==> src/rtl/gray_sync_decoder_if.sv <==
// gray_sync_decoder_if
//   Bundles the signals exchanged between the gray-code decoder and its
//   surroundings. The decoder takes the slave view. The driving or observing
//   environment takes the master view.
//   gray_in   : gray-coded value from the upstream counter (master -> slave)
//   clear_err : synchronous clear of err_count             (master -> slave)
//   gray_sync : last synchroniser stage                    (slave -> master)
//   bin_out   : registered binary decode                   (slave -> master)
//   advance   : one-cycle pulse, +1 step accepted          (slave -> master)
//   dir_err   : one-cycle pulse, -1 step seen              (slave -> master)
//   jump_err  : one-cycle pulse, any other change          (slave -> master)
//   err_count : saturating error count                     (slave -> master)
//   locked    : tracking has started                       (slave -> master)
interface gray_sync_decoder_if #(
  parameter int data_width = 4,
  parameter int err_width  = 8
);
  logic [data_width-1:0] gray_in;
  logic                  clear_err;
  logic [data_width-1:0] gray_sync;
  logic [data_width-1:0] bin_out;
  logic                  advance;
  logic                  dir_err;
  logic                  jump_err;
  logic [err_width-1:0]  err_count;
  logic                  locked;

  modport master (
    output gray_in, clear_err,
    input  gray_sync, bin_out, advance, dir_err, jump_err, err_count, locked
  );

  modport slave (
    input  gray_in, clear_err,
    output gray_sync, bin_out, advance, dir_err, jump_err, err_count, locked
  );
endinterface

==> src/rtl/gray_sync_decoder.sv <==
// gray_sync_decoder
//   Consumes a gray-coded pointer or position that may be asynchronous to clk.
//   The value first passes through a flop chain. It is then decoded to binary,
//   and every step it takes is tracked. A +1 step raises advance. A -1 step
//   raises dir_err. Any other change raises jump_err. Error pulses are
//   counted in a saturating counter.
//   Ports:
//     clk    : sole clock, rising edge
//     resetn : asynchronous reset, active HIGH despite the name
//     bus    : gray_sync_decoder_if.slave. It carries gray_in and clear_err
//              in, and gray_sync, bin_out, advance, dir_err, jump_err,
//              err_count and locked out.
module gray_sync_decoder #(
  parameter int data_width  = 4,
  parameter int sync_stages = 2,
  parameter int err_width   = 8
) (
  input  logic               clk,
  input  logic               resetn,
  gray_sync_decoder_if.slave bus
);

  localparam int FCW = $clog2(sync_stages);

  typedef enum logic {FILL = 1'b0, TRACK = 1'b1} state_t;

  generate
    if (sync_stages < 2 || sync_stages > 4) begin : g_bad_stages
      $error("gray_sync_decoder: sync_stages must be in 2..4");
    end
  endgenerate

  function automatic logic [data_width-1:0] gray2bin(input logic [data_width-1:0] g);
    logic [data_width-1:0] b;
    b[data_width-1] = g[data_width-1];
    for (int i = data_width-2; i >= 0; i--) b[i] = b[i+1] ^ g[i];
    return b;
  endfunction

  // ---------------------------------------------------------------- sync
  logic [sync_stages-1:0][data_width-1:0] sync_q;
  logic [data_width-1:0] gray_sync;
  logic [data_width-1:0] lock_src;
  logic [data_width-1:0] dec_sync;

  always_ff @(posedge clk or posedge resetn) begin
    if (resetn) sync_q <= '0;
    else        sync_q <= {sync_q[sync_stages-2:0], bus.gray_in};
  end

  assign gray_sync = sync_q[sync_stages-1];
  // The lock edge loads the value that gray_sync takes on that same edge.
  // On release the chain still holds the reset zeros. Lock therefore
  // completes on edge sync_stages, and the first TRACK compare sees the
  // post-reset input rather than a spurious 0 -> input step.
  assign lock_src  = sync_q[sync_stages-2];
  assign dec_sync  = gray2bin(gray_sync);

  // ---------------------------------------------------------------- fsm
  state_t               state_q, state_d;
  logic [FCW-1:0]       fill_cnt_q;
  logic                 fill_done;

  logic [data_width-1:0] prev_q, bin_q, step_d;
  logic                  adv_q, dir_q, jmp_q, locked_q;
  logic                  adv_d, dir_d, jmp_d, load_lock, upd;
  logic [err_width-1:0]  err_q;

  assign fill_done = (state_q == FILL) && (fill_cnt_q == FCW'(sync_stages-1));
  // Step size modulo 2^W. Wrap 2^W-1 -> 0 lands on 1, which is a legal advance.
  assign step_d    = dec_sync - bin_q;

  always_ff @(posedge clk or posedge resetn) begin
    if (resetn) begin
      state_q    <= FILL;
      fill_cnt_q <= '0;
    end else begin
      state_q <= state_d;
      if (state_q == FILL) fill_cnt_q <= fill_cnt_q + FCW'(1);
    end
  end

  always_comb begin
    state_d = state_q;
    case (state_q)
      FILL:    if (fill_done) state_d = TRACK;
      TRACK:   state_d = TRACK;   // left only through reset
      default: state_d = FILL;
    endcase
  end

  always_comb begin
    load_lock = 1'b0;
    upd       = 1'b0;
    adv_d     = 1'b0;
    dir_d     = 1'b0;
    jmp_d     = 1'b0;
    case (state_q)
      FILL: load_lock = fill_done;
      TRACK: begin
        if (gray_sync != prev_q) begin
          upd = 1'b1;
          if (step_d == data_width'(1)) adv_d = 1'b1;
          else if (step_d == '1)        dir_d = 1'b1;
          else                          jmp_d = 1'b1;
        end
      end
      default: ;
    endcase
  end

  // ---------------------------------------------------------------- datapath
  always_ff @(posedge clk or posedge resetn) begin
    if (resetn) begin
      prev_q   <= '0;
      bin_q    <= '0;
      locked_q <= 1'b0;
      adv_q    <= 1'b0;
      dir_q    <= 1'b0;
      jmp_q    <= 1'b0;
    end else begin
      adv_q <= adv_d;
      dir_q <= dir_d;
      jmp_q <= jmp_d;
      if (load_lock) begin
        prev_q   <= lock_src;
        bin_q    <= gray2bin(lock_src);
        locked_q <= 1'b1;
      end else if (upd) begin
        // Every change resyncs, so one bad step costs exactly one error.
        prev_q <= gray_sync;
        bin_q  <= dec_sync;
      end
    end
  end

  // A clear that coincides with a new error leaves that error counted.
  always_ff @(posedge clk or posedge resetn) begin
    if (resetn)                      err_q <= '0;
    else if (bus.clear_err)          err_q <= (dir_d || jmp_d) ? err_width'(1) : '0;
    else if ((dir_d || jmp_d) && (err_q != '1)) err_q <= err_q + err_width'(1);
  end

  assign bus.gray_sync = gray_sync;
  assign bus.bin_out   = bin_q;
  assign bus.advance   = adv_q;
  assign bus.dir_err   = dir_q;
  assign bus.jump_err  = jmp_q;
  assign bus.err_count = err_q;
  assign bus.locked    = locked_q;

endmodule
==> src/flat_wrapper.sv <==
// flat-port wrapper written by rule: the top's interface ports become plain ports
module gray_sync_decoder_flat 
#(
  parameter int data_width  = 4,
  parameter int sync_stages = 2,
  parameter int err_width   = 8
)
  (clk, resetn, bus_gray_in, bus_clear_err, bus_gray_sync, bus_bin_out, bus_advance, bus_dir_err, bus_jump_err, bus_err_count, bus_locked);
  gray_sync_decoder_if #(.data_width(data_width), .err_width(err_width)) bus_i ();
  input  logic clk;
  input  logic resetn;
  input wire logic [$bits(bus_i.gray_in)-1:0] bus_gray_in;
  input wire logic [$bits(bus_i.clear_err)-1:0] bus_clear_err;
  output wire logic [$bits(bus_i.gray_sync)-1:0] bus_gray_sync;
  output wire logic [$bits(bus_i.bin_out)-1:0] bus_bin_out;
  output wire logic [$bits(bus_i.advance)-1:0] bus_advance;
  output wire logic [$bits(bus_i.dir_err)-1:0] bus_dir_err;
  output wire logic [$bits(bus_i.jump_err)-1:0] bus_jump_err;
  output wire logic [$bits(bus_i.err_count)-1:0] bus_err_count;
  output wire logic [$bits(bus_i.locked)-1:0] bus_locked;
  assign bus_i.gray_in = bus_gray_in;
  assign bus_i.clear_err = bus_clear_err;
  assign bus_gray_sync = bus_i.gray_sync;
  assign bus_bin_out = bus_i.bin_out;
  assign bus_advance = bus_i.advance;
  assign bus_dir_err = bus_i.dir_err;
  assign bus_jump_err = bus_i.jump_err;
  assign bus_err_count = bus_i.err_count;
  assign bus_locked = bus_i.locked;
  gray_sync_decoder #(.data_width(data_width), .sync_stages(sync_stages), .err_width(err_width)) u_core (.clk(clk), .resetn(resetn), .bus(bus_i));
endmodule
==> config.mk <==
export PLATFORM = ihp-sg13g2
export DESIGN_NAME = gray_sync_decoder_flat
export DESIGN_NICKNAME = d
export VERILOG_FILES = /design/src/rtl/gray_sync_decoder_if.sv /design/src/rtl/gray_sync_decoder.sv /design/src/flat_wrapper.sv
export SDC_FILE = /design/constraint.sdc
export NUM_CORES = 1
export LEC_CHECK = 0
export BUFFER_PORTS_ARGS = -buffer_cell sg13g2_buf_2
export CORE_UTILIZATION = 40
export CTS_BUF_LIST = sg13g2_buf_8
export DETAILED_ROUTE_END_ITERATION = 6
export GPL_ROUTABILITY_DRIVEN = 0
export GPL_TIMING_DRIVEN = 0
export HOLD_SLACK_MARGIN = 0.03
export PLACE_DENSITY_LB_ADDON = 0.1
export SLEW_MARGIN = 20
export SYNTH_ARGS = -nofsm -noshare
export SYNTH_HDL_FRONTEND = slang
export SYNTH_SLANG_ARGS = --single-unit
==> constraint.sdc <==
create_clock -name clk -period 1.5 [get_ports clk]
set_input_delay 0.15 -clock clk [delete_from_list [all_inputs] [get_ports clk]]
set_output_delay 0.15 -clock clk [all_outputs]
set_load 0.05 [all_outputs]
==> run summary, run 1 <==
The run finished with clean final reports. Setup repair after global routing could not meet its margin everywhere. The detailed-route vias per instance works out to 5.59. The tools report the remaining global-route overflow as 0.

The max-cap check violation count is 0, and the power consumption is 2.29 mW. The count of different cell masters after synthesis was 25; the largest net degree at the start of global routing was 9. The worst setup path is captured at a flip-flop.

The total global routing track utilization was 4.97%; the clock slew seen by the registers of the worst setup and hold paths was 0.03 ns. Prior to clock tree synthesis, the placed netlist has a worst setup slack of -0.306 ns. From bottom edge to top edge, the die measures 118 um.

Net switching is 23.2% of the power. In this run the worst setup path begins at u_core.bus.bin_out[1]. On the final layout, the worst clock skew is 0.00329 ns. The tools report the post-route setup TNS as 0 ns. The clock net in this run drives a total of 29 sinks. TritonCTS built the clock tree. The tools report the post-layout worst setup margin as 0.0758 ns. The total DRC errors in the routed layout is 0. The wire length of the first global-routing pass was 7.42 mm. For the share of power burned in combinational logic, the log shows 18.7%. The classification of the worst setup path was flip-flop to flip-flop. For the remaining max-slew budget at the tightest pin, the log shows 89.8%.

The finished cells cover 3410 sq um. The worst endpoint data arrival time is 1.48 ns. STA classifies the critical path startpoint as a flip-flop. The run gives 0 as the number of hold violations in the final report. The logs give 211 for the final non-filler cell total and 0 for the number of max-fanout violations in the final report. The number of warnings reported in the yosys synthesis log was 1; the antenna diode count was 0. For the pin with the worst max-slew slack, the measured transition is 0.256 ns.

At the end of the flow the core is filled with cells to 52.0%. After technology mapping, the gate count stands at 150. The area of the core region was 6550 sq um; the number of synthesized register bits was 29. The cell count after placement is 188, and the source-to-sink clock delay at the later pin of the worst-skew pair is 0.17 ns.

The logs give 0 for the number of antenna violations at the first check in global routing and 0.0672 ns for the worst hold margin. The die boundary width works out to 118 um. The standby leakage power was 218 nW; the peak fanout along the critical path was 8. Of the available clock period, the critical path in the final layout requires 94.9%.

The detailed placer's ending HPWL came out at 3.47 mm. The post-layout minimum cycle time came out at 1.42 ns. For this design the ratio of total power to cell area is 672 nW/um^2. Summed over all layers, the routed wires come to 4.63 mm. The largest vdd supply drop came out at 0.00678 V.

The routed layout has 1179 vias. The relative area change from synthesis to final layout was 24.0%. The initial utilization of the core area, before any placement, comes to 41.9%. Derived from the worst setup path, the maximum achievable clock frequency is 702 MHz. In this run the cell area measured after placement is 3070 sq um. Data on the critical path is required at its endpoint by 1.55 ns.

Leaving out fill and tap cells, the most frequent cell in the layout is sg13g2_buf_2. Once detail routing completed, the nets flagged for antenna violations numbered 0. The logs give 3 for the number of H-tree levels and 51.7% for the sequential-to-total area share from yosys stat.

The beginning of the worst register-to-register path is u_core.bus.bin_out[1]. The tools report the final number of max-transition violations as 0. The fraction of final layout cells sized beyond drive strength 1 was 23.7%; the total net switching power was 0.531 mW. During I/O placement, the number of pins put on the boundary was 27.

The floorplan step defined a die boundary enclosing 13900 sq um. Counting the buffers created by CTS gives 9. The tools report the root buffer selected by CTS as sg13g2_buf_8. The number of tap cells inserted is 0, and the internal power consumption is 1.76 mW.

The first detailed-routing pass ran for 4 iterations. The tools report the number of nets in the final layout as 213. For the violation count after the first detailed-routing iteration, the log shows 30. The clock passes through at most 2 buffers.

Beginning of the worst hold path: bus_gray_in[3]. The post-synthesis instance area is 2750 sq um, and the mean routed wirelength per cell is 21.9 um. Per report_power, the sequential group accounts for 51.0% of the total. The final-report setup violation count came out at 0. Via count of the first global-routing pass: 1195. The top cell types in the final layout, fill and taps aside, are 28 x sg13g2_buf_2, 25 x sg13g2_dfrbpq_1, 22 x sg13g2_buf_1, 15 x sg13g2_inv_1. The tools report the clock power share as 30.3%. Post-synthesis area per instance: 18.3 sq um. The post-synth net total is 157, and the number of buffer cells added on primary ports is 26. The number of placement rows is 21.

The path class of the tightest hold or removal check is input port to flip-flop.
## what timing repair did
action | in CTS | in global routing
resized for setup | 9 | 4
setup buffers | 6 | 3
pin swaps | 5 | 5
setup endpoints to repair | 10 | 8
hold buffers | 0 | 0
## metal layers
| layer | vias to the layer above | global-route usage, % | wire length (um) |
|---|---|---|---|
| Metal5 | - | 0 | 0 |
| Metal2 | 524 | 12.5 | 2500 |
| Metal1 | 639 | - | - |
| Metal3 | 16 | 7.97 | 2060 |
| Metal4 | 0 | 0 | 63 |
## registers in the layout, summed over array words and instances (netlist names), 3 cells and up
register / flops
u_core.bus.err_count: 8
u_core.bus.gray_sync: 4
u_core.lock_src: 4
u_core.prev_q: 4
u_core.bus.bin_out: 3
## synthesized netlist by cell type
cell type,n,area [sq um]
sg13g2_nand3b_1,2,25.4
sg13g2_nor3_2,3,49.0
sg13g2_a221oi_1,2,29.0
sg13g2_buf_1,5,36.3
sg13g2_inv_1,8,43.5
sg13g2_nor2b_1,9,81.6
sg13g2_nand2b_1,6,54.4
sg13g2_or2_1,2,18.1
sg13g2_nand3_1,1,9.07
sg13g2_nor4_1,1,10.9
sg13g2_nand4_1,4,43.5
sg13g2_buf_8,2,47.2
sg13g2_nand2_1,12,87.1
sg13g2_and2_1,5,45.4
sg13g2_xor2_1,2,29.0
sg13g2_mux2_1,12,218
sg13g2_xnor2_1,12,174
sg13g2_a21oi_1,6,54.4
sg13g2_o21ai_1,10,90.7
sg13g2_buf_16,1,45.4
sg13g2_a22oi_1,1,10.8
sg13g2_and4_1,1,14.5
sg13g2_nor2_1,12,87.1
sg13g2_dfrbpq_1,29,1420
sg13g2_nor2_2,2,21.8
## critical path, cell delays in order (launching register included)
cell,delay [ns]
sg13g2_dfrbpq_1,0.18
sg13g2_buf_2,0.11
sg13g2_nand2_1,0.08
sg13g2_a221oi_1,0.22
sg13g2_mux2_1,0.21
sg13g2_and4_2,0.13
sg13g2_buf_16,0.09
sg13g2_nor3_2,0.10
sg13g2_mux2_1,0.19
## final timing paths
check / slack (ns) / cells past startpoint / to
min in group asynchronous: 0.47 / 4 / u_core.bus.err_count[6]
worst min-delay path: 0.07 / 1 / u_core.lock_src[3]
max in group asynchronous: 0.91 / 4 / u_core.bus.bin_out[0]
worst max register to register: 0.08 / 8 / u_core.bus.err_count[4]
worst min register to register: 0.23 / 0 / u_core.bus.gray_sync[2]
worst max-delay path: 0.08 / 8 / u_core.bus.err_count[4]
## final cells by class
type	instances	area, sq um
buffer	6	59.9
inverter	8	43.5
multi-input combinational	105	1160
sequential	29	1430
clock buffer	9	212
timing repair buffer	47	468
fill	374	3150
clock inverter	7	38.1
## cells by family (layout without fill, tap and decap cells)
kind of cell,after synthesis,after routing,synth area share [%]
compound gates,19,19,6.74
xor+xnor,14,14,7.40
buf+inv,16,77,6.27
flops,29,29,51.7
mux,12,12,7.93
simple gates,60,60,19.9
## power by group through the flow
stage	sequential (mW)	combinational [mW]	clock, mW
after floorplan	1.28	0.198	0
after global placement	1.18	0.394	0
after detailed placement	1.17	0.410	0
after CTS	1.17	0.435	0.706
after global routing	1.17	0.460	0.739
final	1.17	0.427	0.694
Power figures use the tool's default switching activity.
==> run 2: changes to the inputs <==
--- a/config.mk
+++ b/config.mk
@@ -5,6 +5,7 @@
 export SDC_FILE = /design/constraint.sdc
 export NUM_CORES = 1
 export LEC_CHECK = 0
+export ABC_AREA = 1
 export BUFFER_PORTS_ARGS = -buffer_cell sg13g2_buf_2
 export CORE_UTILIZATION = 40
 export CTS_BUF_LIST = sg13g2_buf_8
==> run summary, run 2 <==
The run finished, with violations left. The final reports fail on negative setup slack. The tools report the antenna diode count as 0. The wire-length estimate of the detail-placed layout is 3.55 mm.

The first global-routing pass estimated 8.29 mm of wire. Number of H-tree levels: 3. In this run the count of I/O pins placed on the die edge is 27. Dominant cell type by area after synthesis: sg13g2_dfrbpq_1. The run gives 181 as the post-synth net total.

The die is 117 um wide. Dividing total power by cell area gives a power density of 644 nW/um^2. Setup violations remaining at the end of the flow were counted as 8. The clock slew seen by the registers of the worst setup and hold paths came out at 0.03 ns. Summing all flip-flop and latch instances after layout gives 1430 sq um.

The combinational family with the most area after synthesis was simple AND/OR/NAND/NOR gates. The floorplan step defined a die boundary enclosing 13700 sq um. Summing all multi-input logic gate instances after layout gives 1160 sq um.

The routed layout has 1373 vias. After synthesis the cells add up to 2700 sq um. Subtracting the final worst setup slack from the clock period gives 1.55 ns. The tools report the post-synthesis instance total as 174. The count of different cell masters after synthesis is 21, and the number of warnings reported in the yosys synthesis log is 1. Based on the critical path, the design can be clocked at up to 647 MHz.

Setup repair after global routing could not meet its margin everywhere. The register with the most flip-flops in the layout has 8 of them. The tree is rooted in a sg13g2_buf_8. The vertical extent of the die is 117 um, and the measured slew at the worst slew-check pin is 0.243 ns. Timing analysis after detailed placement gives a worst setup slack of -0.0931 ns. TritonCTS built the clock tree.

The clock passes through at most 2 buffers. The synthesized netlist devotes 28.7% of its cell area to simple gates. Leaving out fill and tap cells, the most frequent cells in the layout are 44 x sg13g2_buf_1, 30 x sg13g2_buf_2, 27 x sg13g2_nand2_2, 26 x sg13g2_dfrbpq_1, 22 x sg13g2_inv_1. The tools report the final non-filler cell total as 262.

IR analysis of the VDD net gives a maximum drop of 0.00702 V. Sequential-to-total area share from yosys stat: 52.6%. For this run, design rule violations remaining after detail routing come to 0. The synthesized netlist devotes 5.37% of its cell area to compound gates. The remaining max-slew budget at the tightest pin was 90.3%. The remaining global-route overflow was 0; the detailed-route vias per instance was 5.24. The top-area cell type share of the netlist area came out at 52.6%. The count of buffers added on input and output ports is 25.

Across all register-to-register paths, the minimum setup slack is -0.05 ns. Synthesis inferred 29 register bits. The worst endpoint required time was 1.55 ns; the number of nets in the final layout was 264. For the number of max-fanout violations in the final report, the log shows 0. Fraction of final layout cells sized beyond drive strength 1: 29.0%.

The clock net in this run drives a total of 29 sinks. Number of hold violations in the final report: 0. sg13g2_nand2_1 is the most common cell in the netlist. In the post-synthesis netlist, the biggest area contributors are sg13g2_dfrbpq_1 53%, sg13g2_nand2_1 8.9%, sg13g2_xnor2_1 5.4%. Max-cap check violation count: 0. The number of antenna violations at the first check in global routing is 0, and the CTS buffer count is 9. Between clock sinks in the finished design, the worst skew comes to 0.00361 ns. After synthesis, the mean cell area works out to 15.5 sq um. The post-synthesis share of cell area spent on xor and xnor gates is 6.98%. In this run the remaining antenna-violating nets after routing total 0. After layout, the worst path uses 103% of the clock period. The relative area change from synthesis to final layout is 33.8%, and the final number of max-transition violations is 0.

Hold repair after CTS inserted 0 buffers. Entering global routing, the biggest net connects 9 pins. Counting the fill cells in the layout gives 373. The proportion of synthesized area in mux cells works out to 0%. The critical path is of the flip-flop to flip-flop type. The kind of capture point of the worst setup path is a flip-flop. Number of tap cells inserted: 0.

The source-to-sink clock delay at the later pin of the worst-skew pair came out at 0.17 ns. The area of the core region was 6480 sq um. Type of origin of the critical path: a flip-flop. The cell count after placement was 207. For the standby leakage power, the log shows 200 nW.

Dividing the detail-routed wire length by the instance count gives 19.5 um. The first detailed-routing pass took 4 iterations. For this run, the total global-route usage over all layers was measured as 5.57%.

For the number of placement rows, the log shows 21. For this configuration, the core starts out at a cell density of 41.7%. Path class of the lowest-slack min-delay path: input port to flip-flop. In the synthesized netlist the dominant register cell turns out to be sg13g2_dfrbpq_1. In the synthesized netlist, the cells that appear most often are 33 x sg13g2_nand2_1, 29 x sg13g2_dfrbpq_1, 19 x sg13g2_nor2_1.

The most frequent standard cell in the layout excluding fill and tap cells is sg13g2_buf_1. The post-layout worst setup margin is -0.0466 ns. The run gives 5.12 mm as the total length of routed wires.

In this run the worst path has a maximum fanout of 4. The tools report the violation count after the first detailed-routing iteration as 98. The run gives 1326 as the via count of the first global-routing pass. STA puts the critical path data arrival time at 1.60 ns.
-- run 2: cell count changes after synthesis, sizes merged, moves of 3 or more --
| cell | before | now |
|---|---|---|
| nand2 | 12 | 45 |
| nand3 | 1 | 14 |
| mux2 | 12 | 0 |
| inv | 8 | 18 |
| nor2b | 9 | 1 |
| nor2 | 14 | 20 |
| a21oi | 6 | 10 |
| and2 | 5 | 1 |
| o21ai | 10 | 6 |
| buf | 8 | 5 |
| nor3 | 3 | 6 |
-- run 2: worst max-delay path: stages (launching register included) --
cell and delay [ns]:
sg13g2_dfrbpq_2 0.21, sg13g2_nand2_2 0.08, sg13g2_nand3_1 0.08, sg13g2_nand2_2 0.10, sg13g2_nand2_2 0.05, sg13g2_nand3_1 0.10
sg13g2_nand2_1 0.07, sg13g2_nand2_2 0.07, sg13g2_nand2_2 0.04, sg13g2_nand3_1 0.13, sg13g2_nand2_2 0.07, sg13g2_nand2_2 0.06
sg13g2_nand3_1 0.09, sg13g2_nand2_2 0.10, sg13g2_buf_8 0.10, sg13g2_nand2_2 0.03, sg13g2_nand2_2 0.05
-- run 2: what timing repair did --
| item | CTS | global route |
|---|---|---|
| endpoints found under the setup margin | 7 | 16 |
| pin swaps | 6 | 15 |
| gates cloned | 0 | 0 |
| gates resized for setup | 4 | 17 |
| setup buffers | 37 | 13 |
-- run 2: logic make-up after synthesis --
kind of cell / after synthesis
DFF: 29
AOI/OAI and AO/OA: 16
buffers and inverters: 23
and+or+nand+nor: 93
xor gates and xnor gates: 13
-- run 2: area by class of cell --
cell class                      count  area share (%)
Sequential cell                    29            39.5
Timing Repair Buffer               73            17.1
Clock inverter                      7            1.05
Multi-Input combinational cell    122            32.2
Inverter                           18            3.06
Buffer                              4            1.26
Clock buffer                        9            5.87
-- run 2: worst paths after layout --
check                                   startpoint                       to  cells past startpoint
setup / recovery           u_core.bus.gray_sync[3]  u_core.bus.err_count[2]                     16
hold / removal                      bus_gray_in[2]       u_core.lock_src[2]                      1
setup reg to reg           u_core.bus.gray_sync[3]  u_core.bus.err_count[2]                     16
hold reg to reg                 u_core.lock_src[2]  u_core.bus.gray_sync[2]                      0
max in group asynchronous                   resetn       u_core.lock_src[3]                      5
min in group asynchronous                   resetn        u_core.fill_cnt_q                      3
-- run 2: where the power goes --
part,internal [mW],switching [mW]
registers,1.13,0.0388
clock network,0.453,0.236
logic,0.183,0.291
total,1.76,0.566
-- run 2: per-stage QoR --
step	area (sq um)	TNS (ns)	hold slack, ns	power [mW]	util (%)
floorplan	2710	0	0.182	1.46	-
global placement	2930	-0.298	0.224	1.55	45.3
detailed placement	2990	-0.576	0.229	1.56	46.2
CTS	3530	-0.117	0.0602	2.31	54.4
global route	3610	-1.34	0.0516	2.43	55.8
finish	3610	-0.244	0.0709	2.33	55.8
-- run 2: routing by layer --
metal,up-vias,wire length (um),GRT usage (%)
Metal1,747,-,-
Metal2,605,2820,14.8
Metal3,21,2180,8.34
Metal4,0,120,0
Metal5,-,0,0
==> run 3: changes to the inputs <==
--- a/config.mk
+++ b/config.mk
@@ -14,6 +14,7 @@
 export GPL_TIMING_DRIVEN = 0
 export HOLD_SLACK_MARGIN = 0.03
 export PLACE_DENSITY_LB_ADDON = 0.1
+export REMOVE_ABC_BUFFERS = 1
 export SLEW_MARGIN = 20
 export SYNTH_ARGS = -nofsm -noshare
 export SYNTH_HDL_FRONTEND = slang
==> run summary, run 3 (synthesized netlist as in run 2, its figures left out) <==
The largest net degree at the start of global routing was 9; the total net switching power was 0.537 mW. Number of antenna violations at the first check in global routing: 0. The post-layout minimum cycle time works out to 1.51 ns. For the final number of max-transition violations, the log shows 0. For the number of max-fanout violations in the final report, the log shows 0. The tree is rooted in a sg13g2_buf_8.

TritonCTS built the clock tree. The relative area change from synthesis to final layout was 22.2%; the power consumption was 2.25 mW. Across the routed clock network, the largest skew measured is 0.00313 ns. For this run the aggregate overflow at the end of global routing stands at 0. Data on the critical path is required at its endpoint by 1.55 ns. Of the total power, registers draw 51.7%. Summing all flip-flop and latch instances after layout gives 1420 sq um.

The total length of routed wires is 4.73 mm, and the wire length of the first global-routing pass is 7.68 mm. The post-route clock period utilization works out to 101%. Measured along the x axis, the die boundary spans 117 um.

Cells fill 51.0% of the core in the end. The clock tree buffer depth was 2. The first TritonRoute pass finished after 4 iterations. The flow ran to the end, but the final reports show violations. The post-route netlist has 24.1% of its cells at a drive strength greater than 1. The number of nets in the final layout came out at 238.

Net switching is 23.9% of the power. The number of instances on the worst hold path is 1. The run gives 1294 as the via count of the first global-routing pass.

The number of hold violations in the final report came out at 0. The mean routed wirelength per cell came out at 20.4 um. For the largest vdd supply drop, the log shows 0.00464 V.

STA classifies the critical path endpoint as a flip-flop. The final reports fail on negative setup slack. In the layout the commonest cells are 31 x sg13g2_nand2_1, 27 x sg13g2_buf_2, 27 x sg13g2_dfrbpq_1, 24 x sg13g2_buf_1, 19 x sg13g2_nor2_1.

The final-report setup violation count was 1; the clock power share was 30.1%. The critical path in this run is classified as flip-flop to flip-flop. The region available for standard cell placement spans 6480 sq um.

The fmax was 662 MHz. Summing all multi-input logic gate instances after layout gives 1120 sq um. The number of clock buffers added by TritonCTS is 9.

The layout filler cell count was 393. CTS built an H-tree with a depth of 3. Total global routing track utilization: 5.14%.

The floorplan has 21 rows. The power per cell area came out at 681 nW/um^2. The most frequent standard cell in the layout excluding fill and tap cells is sg13g2_nand2_1.

Detailed routing inserted a total of 1264 vias. The clock sink count is 29, and the number of buffer cells added on primary ports is 26. After detailed routing, the number of vias per cell comes to 5.45.

The internal power consumption was 1.71 mW. The measured slew at the worst slew-check pin was 0.245 ns. The die outline area is 13700 sq um, and the total DRC errors in the routed layout is 0. Post-layout worst setup margin: -0.00963 ns. In this run the worst hold path is classified as input port to flip-flop. The type of origin of the critical path is a flip-flop. The remaining max-slew budget at the tightest pin was 90.2%; the remaining antenna violation count was 0.

In this run, post-CTS hold repair placed 0 buffers. Once the floorplan was initialized, standard cells occupied 41.7% of the core. The detailed placer's ending HPWL was 3.49 mm; the worst reg2reg path depth was 14.

Number of tap cells inserted: 0. The vertical extent of the die is 117 um, and the standby leakage power is 213 nW. The violation count after the first detailed-routing iteration is 53. The logs give -0.263 ns for the post-placement worst setup slack and 0 for the antenna diode count. Clock-pin slew was measured on the worst setup and hold paths at 0.03 ns. Of the total power, combinational logic draws 18.1%. The number of flip-flops in the largest register was 8. The peak fanout along the critical path was 7.

For the worst endpoint data arrival time, the log shows 1.56 ns. Adding up every negative setup slack in the final design gives -0.00963 ns. The logs give 0.17 ns for the source-to-sink clock delay at the later pin of the worst-skew pair and 0 for the max-cap check violation count.

Setup repair after global routing could not meet its margin everywhere. In this run the count of I/O pins placed on the die edge is 27.
-- run 3: path summary, 6_finish.rpt --
check / startpoint / to / slack, ns
max in group asynchronous: resetn / u_core.lock_src[2] / 0.61
setup / recovery: u_core.bus.gray_sync[3] / u_core.bus.err_count[1] / -0.01
setup reg to reg: u_core.bus.gray_sync[3] / u_core.bus.err_count[1] / -0.01
hold / removal: bus_gray_in[1] / u_core.lock_src[1] / 0.07
hold reg to reg: u_core.lock_src[2] / u_core.bus.gray_sync[2] / 0.23
min in group asynchronous: resetn / u_core.bus.err_count[7] / 0.36
-- run 3: layer usage --
layer   share of wire [%]  global-route usage [%]  vias up  routed length, um
Metal3                 44                    8.21       16               2090
Metal2                 54                    13.0      557               2560
Metal1                  -                       -      691                  -
Metal5                  0                       0        -                  0
Metal4                1.7                       0        0                 79
-- run 3: final cells by class --
cell class                 count  area share, %
inverter                      18           3.35
clock inverter                 3          0.495
timing repair buffer          51           12.7
multi-input combinational    122           33.9
sequential                    29           43.2
clock buffer                   9           6.43
-- run 3: per-stage QoR --
stage	instances	hold WS [ns]	cell area, sq um
final	232	0.0690	3300
after global routing	232	0.0557	3300
after CTS	225	0.0611	3240
after detailed placement	205	0.225	2950
after global placement	195	0.220	2880
after floorplan	169	0.182	2640
-- run 3: worst max-delay path, cell delays in order (launching register included) --
cell             delay, ns
sg13g2_dfrbpq_2       0.21
sg13g2_inv_4          0.03
sg13g2_nand2_2        0.05
sg13g2_nand3_1        0.12
sg13g2_nand2_2        0.08
sg13g2_xnor2_1        0.12
sg13g2_nand2_1        0.10
sg13g2_nand2_2        0.05
sg13g2_xor2_1         0.14
sg13g2_nor2_2         0.07
sg13g2_nand2_2        0.04
sg13g2_nand3_1        0.12
sg13g2_buf_2          0.14
sg13g2_nand3_1        0.05
sg13g2_nand2_1        0.06
-- run 3: power groups by stage --
stage	combinational [mW]	clock [mW]	sequential, mW
3_5_place_dp	0.378	0	1.17
3_3_place_gp	0.369	0	1.17
5_1_grt	0.449	0.722	1.17
6_report	0.408	0.678	1.16
4_1_cts	0.392	0.691	1.16
2_1_floorplan	0.174	0	1.27
-- run 3: timing repair --
| item | CTS | global route |
|---|---|---|
| setup buffers | 8 | 7 |
| setup endpoints to repair | 7 | 7 |
| gates resized for setup | 2 | 2 |
| hold endpoints to repair | 0 | 0 |
| pin swaps | 0 | 13 |
